File: src/rtl/matmul_result_serializer.sv
// ---------------------------------------------------------------------------
// matmul_result_serializer
//
// Captures the packed 3x3 matrix-multiply result on the rising edge of
// done_in. It then streams the result out one byte per valid/ready handshake,
// little-endian: element 0 low byte first, element N_ELEM-1 high byte last.
// A result that arrives while a frame is in flight is dropped and flagged on
// the sticky overrun output. The one exception is a result that arrives on
// the same cycle as the final byte's transfer: that result is accepted and
// starts the next frame with no bubble.
//
// Optional feature (macro RESULT_CHECKSUM_EN):
//   When defined, every frame carries one extra trailing byte. That byte is
//   the XOR of all payload bytes, and out_last marks it. When undefined, no
//   checksum logic exists.
//
// Ports:
//   clk        in   system clock
//   rst        in   synchronous, active-high reset
//   done_in    in   multiplier done; C_flat valid whenever done_in=1
//   C_flat     in   packed result, element k at [ELEM_W*k +: ELEM_W]
//   out_data   out  current output byte (0 when out_valid=0)
//   out_valid  out  out_data holds a valid byte
//   out_ready  in   consumer accepts the byte this cycle
//   out_last   out  final byte of the frame (qualified by out_valid)
//   busy       out  a frame is held / being transmitted
//   overrun    out  sticky: a result arrived while busy and was dropped
// ---------------------------------------------------------------------------
module matmul_result_serializer #(
  parameter int N_ELEM = 9,
  parameter int ELEM_W = 16
) (
  input  logic                     clk,
  input  logic                     rst,
  input  logic                     done_in,
  input  logic [N_ELEM*ELEM_W-1:0] C_flat,
  output logic [7:0]               out_data,
  output logic                     out_valid,
  input  logic                     out_ready,
  output logic                     out_last,
  output logic                     busy,
  output logic                     overrun
);

  localparam int N_BYTES = N_ELEM * ELEM_W / 8;
`ifdef RESULT_CHECKSUM_EN
  localparam int FRAME_LEN = N_BYTES + 1;
`else
  localparam int FRAME_LEN = N_BYTES;
`endif
  localparam int IDX_W = (FRAME_LEN > 1) ? $clog2(FRAME_LEN) : 1;
  localparam logic [IDX_W-1:0] LAST_IDX = IDX_W'(FRAME_LEN - 1);

  if (ELEM_W % 8 != 0) begin : g_elem_w_check
    $error("ELEM_W must be a multiple of 8");
  end

  typedef enum logic {IDLE, SEND} state_e;

  state_e                   state_q;
  logic                     done_q;
  logic                     valid_q;
  logic                     overrun_q;
  logic [IDX_W-1:0]         idx_q;
  logic [N_BYTES*8-1:0]     shadow_q;
`ifdef RESULT_CHECKSUM_EN
  logic [7:0]               csum_q;

  function automatic logic [7:0] xor_bytes(input logic [N_BYTES*8-1:0] v);
    logic [7:0] acc;
    acc = '0;
    for (int b = 0; b < N_BYTES; b++) acc ^= v[8*b +: 8];
    return acc;
  endfunction
`endif

  logic capture_ev;
  logic xfer;
  logic last_xfer;
  logic [7:0] byte_sel;

  // A done_in held high for several cycles yields exactly one capture.
  assign capture_ev = done_in & ~done_q;
  assign xfer       = valid_q & out_ready;
  assign last_xfer  = xfer & (idx_q == LAST_IDX);

  // Byte mux over registered state only; out_ready never reaches the outputs.
  always_comb begin
    // NOTE: default first so every path assigns byte_sel and no latch is inferred.
    byte_sel = '0;
    for (int b = 0; b < N_BYTES; b++) begin
      if (idx_q == IDX_W'(b)) byte_sel = shadow_q[8*b +: 8];
    end
`ifdef RESULT_CHECKSUM_EN
    if (idx_q == IDX_W'(N_BYTES)) byte_sel = csum_q;
`endif
  end

  // NOTE: shadow_q is deliberately not reset (wide data, no control meaning);
  // gating out_data with valid_q gives the required zero output after reset.
  assign out_data  = valid_q ? byte_sel : 8'h00;
  assign out_valid = valid_q;
  assign out_last  = valid_q & (idx_q == LAST_IDX);
  assign busy      = (state_q == SEND);
  assign overrun   = overrun_q;

  // NOTE: non-blocking assignments throughout so every register samples
  // pre-edge values, independent of statement order.
  always_ff @(posedge clk) begin
    if (rst) begin
      state_q   <= IDLE;
      done_q    <= 1'b0;
      valid_q   <= 1'b0;
      overrun_q <= 1'b0;
      idx_q     <= '0;
    end else begin
      done_q <= done_in;
      case (state_q)
        IDLE: begin
          if (capture_ev) begin
            shadow_q <= C_flat;
`ifdef RESULT_CHECKSUM_EN
            csum_q   <= xor_bytes(C_flat);
`endif
            idx_q    <= '0;
            valid_q  <= 1'b1;
            state_q  <= SEND;
          end
        end
        SEND: begin
          if (last_xfer) begin
            idx_q <= '0;
            if (capture_ev) begin
              // Back-to-back frame: reload without dropping out_valid.
              shadow_q <= C_flat;
`ifdef RESULT_CHECKSUM_EN
              csum_q   <= xor_bytes(C_flat);
`endif
            end else begin
              valid_q <= 1'b0;
              state_q <= IDLE;
            end
          end else begin
            if (xfer) idx_q <= idx_q + IDX_W'(1);
            if (capture_ev) overrun_q <= 1'b1;
          end
        end
        default: begin
          state_q <= IDLE;
          valid_q <= 1'b0;
        end
      endcase
    end
  end

endmodule

File: config.mk
export PLATFORM = ihp-sg13g2
export DESIGN_NAME = matmul_result_serializer
export DESIGN_NICKNAME = d
export VERILOG_FILES = /design/src/rtl/matmul_result_serializer.sv
export SDC_FILE = /design/constraint.sdc
export NUM_CORES = 1
export LEC_CHECK = 0
export ABC_AREA = 0
export BUFFER_PORTS_ARGS = -buffer_cell sg13g2_buf_2
export CAP_MARGIN = 20
export CORE_MARGIN = 20
export CORE_UTILIZATION = 34
export CTS_CLUSTER_SIZE = 6
export DETAILED_ROUTE_END_ITERATION = 8
export PLACE_DENSITY_LB_ADDON = 0.1
export SYNTH_ARGS = -nofsm -noshare
export SYNTH_HDL_FRONTEND = slang
export SYNTH_SLANG_ARGS = --single-unit
export TNS_END_PERCENT = 10
File: constraint.sdc
create_clock -name clk -period 1.8 [get_ports clk]
set_input_delay 0.36 -clock clk [delete_from_list [all_inputs] [get_ports clk]]
set_output_delay 0.36 -clock clk [all_outputs]
set_load 0.005 [all_outputs]
After elaboration in Yosys (flattened, before gate mapping)
Cells that the tools add are included.
- bits in registers: 153
- bits of input ports: 148
- output and inout bits: 12
- logic and storage cells: 74
- add/sub/neg operators: 1
- equality and inequality tests: 21
- muxes and demuxes: 33
- bitwise operators: 8
- reductions and logical operators: 5
- operators by type and width (cell ; number):
    $mux 144 ; 2
    $pmux 144 s2 ; 1
    $mux 8 ; 19
    $eq 5x4->1 const B ; 8
    $eq 5x3->1 const B ; 4
    $mux 5 ; 3
    $eq 5x2->1 const B ; 2
    $eq 5x5->1 const B ; 2
    $pmux 5 s2 ; 1
    $reduce_and 3->1 ; 2
    $add 5x1->5 const B ; 1
    $eq 5x1->1 const B ; 1
    $logic_not 5->1 ; 1
    $mux 1 ; 5
    $and 1x1->1 ; 4
    $ne 2x2->1 const B ; 2
    $not 1->1 ; 4
    $pmux 1 s2 ; 2
    $reduce_and 2->1 ; 2
    $ne 3x1->1 const B ; 1
    $ne 2x1->1 const B ; 1

Longest topological paths before layout
Gate-level depths: netlist (run 1).
- depth in word-level cells: 20
- gate-level depth with buffers: 10
- gate-level depth less buffers: 5

Least setup slack after synthesis (run 1)
OpenSTA, ideal clock, no wires.
- path kind: register to output
- start: reg idx_q[1]
- end: out out_data[3]
- arrival time: 1.117 ns
- required time: 1.440 ns
- path slack: 0.323 ns
- stages on the path, launching flop included: 8
- path through: dfrbpq_1 buf_1 buf_1 buf_1 nor3_1 a221oi_1 and4_1 a21oi_1
- cells in the longest elaborated chain, start to end: 20
- ends and longest elaborated chain (element ; RTL line ; text):
    start: declaration ; 64 ; logic [IDX_W-1:0] idx_q;
    start signal: assignment ; 144 ; if (xfer) idx_q <= idx_q + IDX_W'(1);
    $logic_not 5->1 ; 92 ; if (idx_q == IDX_W'(b)) byte_sel = shadow_q[8*b +: 8];
    $mux 8 (17 in a row) ; 92 ;
    $mux 8 * ; 92 ;
    $mux 8 * ; 101 ; assign out_data = valid_q ? byte_sel : 8'h00;
    end: declaration ; 37 ; output logic [7:0] out_data,
Mark *: on every way between the ends. The rest lies on a longest branch, timed or not.

Worst setup path after layout (run 1)
- start: reg idx_q[0]
- end: out out_data[1]
Same word-level chain as after synthesis.

==> results of run 1 <==
[flip-flops by register name, indices dropped and copies added (netlist names)]
name / cells
idx_q: 5
busy: 1
shadow_q: 144
overrun: 1
done_q: 1
out_valid: 1
[placed cells by master, fill, tap and decap left out, types with 9 or more instances in the layout]
cell | Yosys | layout
dfrbpq_1 | 153 | 148
buf_4 | 11 | 15
a22oi_1 | 45 | 45
a21oi_1 | 16 | 9
nand3_1 | 13 | 13
inv_1 | 9 | 14
tiehi | 1 | 153
nor2_1 | 16 | 10
buf_8 | 7 | 47
buf_2 | 1 | 177
buf_1 | 18 | 54
nand2_1 | 9 | 9
buf_16 | 1 | 17
mux2_1 | 161 | 161
and4_1 | 18 | 16
[worst register-to-register path, stage by stage (launching register included)]
cell	delay, ns
dfrbpq_2	0.20
nand2b_2	0.15
nor4_2	0.15
buf_1	0.16
a21oi_2	0.08
nand2b_1	0.17
buf_8	0.14
buf_1	0.11
buf_4	0.12
mux2_1	0.15
[worst max-delay path by stage]
stage / end / slack (ns) / cells past startpoint
6_report: out_data[1] / -0.08 / 9
5_1_grt: out_data[5] / -0.18 / 8
4_1_cts: out_data[1] / -0.10 / 8
3_5_place_dp: out_data[0] / 0.08 / 8
3_3_place_gp: out_data[0] / 0.07 / 8
2_1_floorplan: out_data[3] / 0.32 / 7
[synth_stat cells (all sizes together)]
cell,count
a221oi,4
buf,38
nand4,5
nand2,9
a21oi,17
dfrbpq,153
or2,2
nand3b,4
mux2,161
inv,9
and4,18
o21ai,6
and3,3
xor2,1
a21o,8
or3,3
nor4,3
nor3,14
nand3,13
tiehi,1
nand2b,9
nor2,16
and2,11
nor2b,8
a22oi,45
[layout make-up]
type	count	area [um2]
sequential	153	7500
clock buffer	49	1500
tie	153	1110
inverter	9	52.6
multi-input combinational	360	5150
fill	2187	19700
clock inverter	7	38.1
timing repair buffer	261	2590
[cells by family (layout without fill, tap and decap cells)]
family / Yosys count / after routing / share of synthesized area
AND/OR/NAND/NOR: 118 / 118 / 0.0908
other: 1 / 153 / 0.000556
flip-flops: 153 / 153 / 0.575
buffers and inverters: 47 / 326 / 0.0428
XOR/XNOR: 1 / 1 / 0.00111
AO/OA/AOI/OAI: 80 / 80 / 0.0661
multiplexers: 161 / 161 / 0.224
[power by group through the flow]
| stage | Combinational (uW) | Clock [uW] | Sequential [uW] |
|---|---|---|---|
| after global placement | 839 | 0 | 5780 |
| final | 867 | 3830 | 5740 |
| after floorplan | 609 | 0 | 5650 |
| after detailed placement | 849 | 0 | 5790 |
| after global routing | 961 | 4020 | 5810 |
| after CTS | 870 | 3870 | 5760 |
[through the flow]
step	TNS [ns]	cells	worst slack (ns)
2_1_floorplan	0	713	0.323
5_1_grt	-1.31	992	-0.184
4_1_cts	-0.686	989	-0.100
3_3_place_gp	0	913	0.0726
3_5_place_dp	0	913	0.0772
6_report	-0.498	992	-0.0822
[per-layer routing]
metal   share of wire  vias up  wire (um)  global-route usage
Metal3           0.46      109      15200               0.132
Metal4          0.017        0        568                   0
Metal2           0.52     2490      17200               0.192
Metal1              -     2914          -                   -
Metal5              0        -          0                   0
[what timing repair did]
item                       4_1_cts  5_1_grt
hold endpoints to repair         0        0
resized for setup               57       22
setup endpoints to repair        8        8
pin swaps                       23       12
setup buffers                   22        3
==> results_dict.tcl, run 1 <==
set metrics [dict create \
    hold_depth 2 \
    fin_area_um2 17900 \
    clkSinkCount 153 \
    grt_pass1_vias 6139 \
    violations "fanout limit, setup timing" \
    yosysSeqAreaShare 0.575 \
    nWellTaps 0 \
    total_leakage_power_uw 1.36 \
    dieArea_um2 55600 \
    postCtsHoldBufs 0 \
    path_buf_inv 4 \
    timing.rr.start "idx_q[3]" \
    yosysWarnings 1 \
    die_h_um 236 \
    htreeDepth 5 \
    drive_gt1_frac 0.300 \
    drv_slew 0 \
    slew-limit-headroom 0.912 \
    synth.area.top_cells "dfrbpq_1, mux2_1, a22oi_1, and4_1, buf_8" \
    reg2reg_depth 9 \
    fin_nets 1135 \
    synth.largest_area_cell "dfrbpq_1" \
    switchingPower_uw 1760 \
    avgSynthCellArea_um2 23.3 \
    clock_skew_ns 0.00610 \
    finalPower_uw 10400 \
    slowest_delay_ns 0.22 \
    min-delay-path-class "in -> reg" \
    first_pass_iters 4 \
    cts_tree "done" \
    crit_fanout 7 \
    final_util 0.477 \
    die_w_um 236 \
    core_area_um2 37700 \
    crit_path_start_kind "flip-flop" \
    io_pins 160 \
    start_util 0.346 \
    p_sw_frac 0.169 \
    p_comb_frac 0.083 \
    synth-seq-cells 153 \
    fmax_ghz 0.531 \
    cp-end-kind "output port" \
    ant_nets 0 \
    hpwl_mm 26.7 \
    p_per_area_nw_per_um2 582 \
    worstReg2RegEnd "shadow_q[135]" \
    cap_violations 0 \
    io_buffers 159 \
    clk_pin_slew_worst_paths_ns 0.03 \
    holdWs_ns 0.136 \
    ir_drop_mv 9.20 \
    area_growth_pct 37.6 \
    vias 5513 \
    hold_path.startpoint "rst" \
    holdPathEnd "done_q" \
    setup_slack_ns -0.0822 \
    critPathSlowestCell "dfrbpq_2" \
    grt_pass1_wl_mm 47.7 \
    clk_latency_ns 0.37 \
    status "finished, violations left" \
    final-hold-violation-count 0 \
    root_buffer "buf_8" \
    clock_power_share 0.367 \
    power.internal_uw 8670 \
    synth_top_area_share 0.575 \
    yosysUniqueCellTypes 31 \
    n_antenna_cell 0 \
    grt_max_degree 17 \
    grt_antenna_before_repair 0 \
    rsz0062_at_grt "true" \
    via_per_inst 5.56 \
    syn_area_um2 13000 \
    numCtsBuffers 49 \
    drv_fanout 1 \
    gp_congestion 0.535 \
    place_area_um2 15800 \
    p_seq_frac 0.550 \
    setup_viol 8 \
    fin_crit_ns 1.88 \
    path_class "reg -> out" \
    num_rows 51 \
    clock_path_buffers 3 \
    path_cells "buf_8 > nand2b_2 > nor3_2 > buf_2 > buf_1 > a22oi_1 > and4_1 > a21oi_2 > buf_2" \
    worstPathArrival_ns 1.52 \
    path_delay_family "buffers and inverters" \
    track_usage 0.0795 \
    period_share 1.05 \
    grt_overflow 0 \
    worstMarginPinSlew_ns 0.222 \
    cp.required_ns 1.44 \
    wirelength_mm 33.0 \
    ff2ff_setup_slack_ns 0.27 \
    drc 0 \
    crit_start "idx_q[0]" \
    wl_per_cell_um 33.2 \
    drt_iter0_drc 247 \
    cpMostUsedCell "buf_2" \
    netlist_instances 561 \
]
Power figures use the tool's default switching activity.
==> inputs of run 2 (changes only) <==
--- a/config.mk
+++ b/config.mk
@@ -8,6 +8,7 @@
 export ABC_AREA = 0
 export BUFFER_PORTS_ARGS = -buffer_cell sg13g2_buf_2
 export CAP_MARGIN = 20
+export CORE_ASPECT_RATIO = 0.75
 export CORE_MARGIN = 20
 export CORE_UTILIZATION = 34
 export CTS_CLUSTER_SIZE = 6
==> results_dict.tcl, run 2 (synthesis results as in run 1) <==
set metrics [dict create \
    cap_violations 0 \
    status "finished, violations left" \
    root_buffer "buf_8" \
    drive_gt1_frac 0.304 \
    clock_skew_ns 0.00608 \
    num_rows 44 \
    die_w_um 266 \
    multiInputGateArea_um2 5110 \
    clock_path_buffers 3 \
    regMostFlops "shadow_q" \
    start_util 0.348 \
    via_per_inst 5.48 \
    grt_overflow 0 \
    numCtsBuffers 49 \
    critPathSlowestCell "dfrbpq_2" \
    dieArea_um2 55800 \
    final_util 0.472 \
    total_leakage_power_uw 1.36 \
    io_buffers 159 \
    worstMarginPinSlew_ns 0.315 \
    cp-end-kind "output port" \
    final-hold-violation-count 0 \
    fmax_ghz 0.522 \
    htreeDepth 5 \
    area_growth_pct 35.9 \
    grt_use_metal2 0.169 \
    postCtsHoldBufs 0 \
    fin_nets 1120 \
    setup_viol 8 \
    crit_path_start_kind "flip-flop" \
    reg_top3 "shadow_q: 144 flops, idx_q: 5 flops" \
    largest_reg_flops 144 \
    ant_nets 0 \
    path_buf_inv 4 \
    drc 0 \
    busiest_layer "Metal2" \
    clk_pin_slew_worst_paths_ns 0.03 \
    die_h_um 210 \
    ir_drop_mv 4.39 \
    grt_pass1_vias 6062 \
    cp.required_ns 1.44 \
    slew-limit-headroom 0.874 \
    grtUsagemetal3 0.141 \
    p_per_area_nw_per_um2 589 \
    vias 5351 \
    wirelength_mm 32.6 \
    drv_slew 0 \
    clkSinkCount 153 \
    n_fill_cell 2211 \
    cts_tree "done" \
    drv_fanout 1 \
    metal4_usage 0.000305 \
    setup_slack_ns -0.116 \
    path_class "reg -> out" \
    cpMostUsedCell "buf_8" \
    grt_max_degree 17 \
    wl_metal3_mm 16.5 \
    seq_area_um2 7500 \
    grt_antenna_before_repair 0 \
    io_pins 160 \
    grt_pass1_wl_mm 47.6 \
    track_usage 0.0773 \
    rsz0062_at_grt "true" \
    wl_per_cell_um 33.4 \
    slowest_delay_ns 0.22 \
    worstPathArrival_ns 1.56 \
    hpwl_mm 27.1 \
    core_area_um2 37500 \
    path_cells "buf_8 > nand2b_1 > nor2_2 > buf_4 > buf_8 > a22oi_1 > and4_1 > a21oi_2 > buf_2" \
    place_inst 899 \
    gp_congestion 0.529 \
    metal2Wirelength_mm 15.5 \
    instances_no_fill 977 \
    fin_crit_ns 1.92 \
    drt_iter0_drc 184 \
    clk_latency_ns 0.37 \
    layout_commonest_cell "buf_2" \
    metal4WireLength_um 642 \
    crit_fanout 6 \
    path_delay_family "simple AND/OR/NAND/NOR gates" \
    first_pass_iters 4 \
    holdWs_ns 0.142 \
    violations "fanout limit, setup timing" \
    min-delay-path-class "in -> reg" \
    nWellTaps 0 \
    final_cell_mix "buf_2, mux2_1, tiehi, dfrbpq_1, a22oi_1" \
    n_antenna_cell 0 \
    period_share 1.06 \
]
==> run 2: cell type report <==
cell class	count	share of cell area
sequential	153	0.423
multi-input combinational	360	0.288
tie	153	0.0626
inverter	9	0.00287
clock inverter	7	0.00215
timing repair buffer	246	0.136
clock buffer	49	0.0849
==> run 2: power by group <==
group	internal [uW]	switching [uW]	total, uW
registers	5470	302	5770
logic	555	303	858
clock network	2640	1170	3810
total	8670	1770	10400
==> run 2: worst paths after layout <==
| check | from | to | slack (ns) | cells after the start |
|---|---|---|---|---|
| worst min register to register | overrun | overrun | 0.31 | 2 |
| worst max register to register | idx_q[0] | shadow_q[127] | 0.10 | 11 |
| worst max-delay path | idx_q[4] | out_data[7] | -0.12 | 9 |
| worst min-delay path | rst | done_q | 0.14 | 2 |
==> run 2: per-layer routing <==
metal	part of all wire	up-vias
Metal4	0.020	0
Metal5	0	-
Metal1	-	2876
Metal2	0.47	2392
Metal3	0.51	83
==> run 2: repair_timing <==
item,in CTS,in global routing
pin swaps,17,15
setup buffers,19,4
endpoints found under the setup margin,8,23
resized for setup,63,22
==> run 2: through the flow <==
| stage | setup TNS (ns) | total power [uW] | setup slack, ns | instance area (um2) |
|---|---|---|---|---|
| final | -0.751 | 10400 | -0.116 | 17700 |
| after global routing | -1.61 | 10800 | -0.214 | 17700 |
| after CTS | -0.919 | 10500 | -0.133 | 17600 |
| after detailed placement | -0.0282 | 6660 | -0.0282 | 15600 |
| after global placement | -0.0324 | 6630 | -0.0324 | 15600 |
| after floorplan | 0 | 6260 | 0.323 | 14100 |
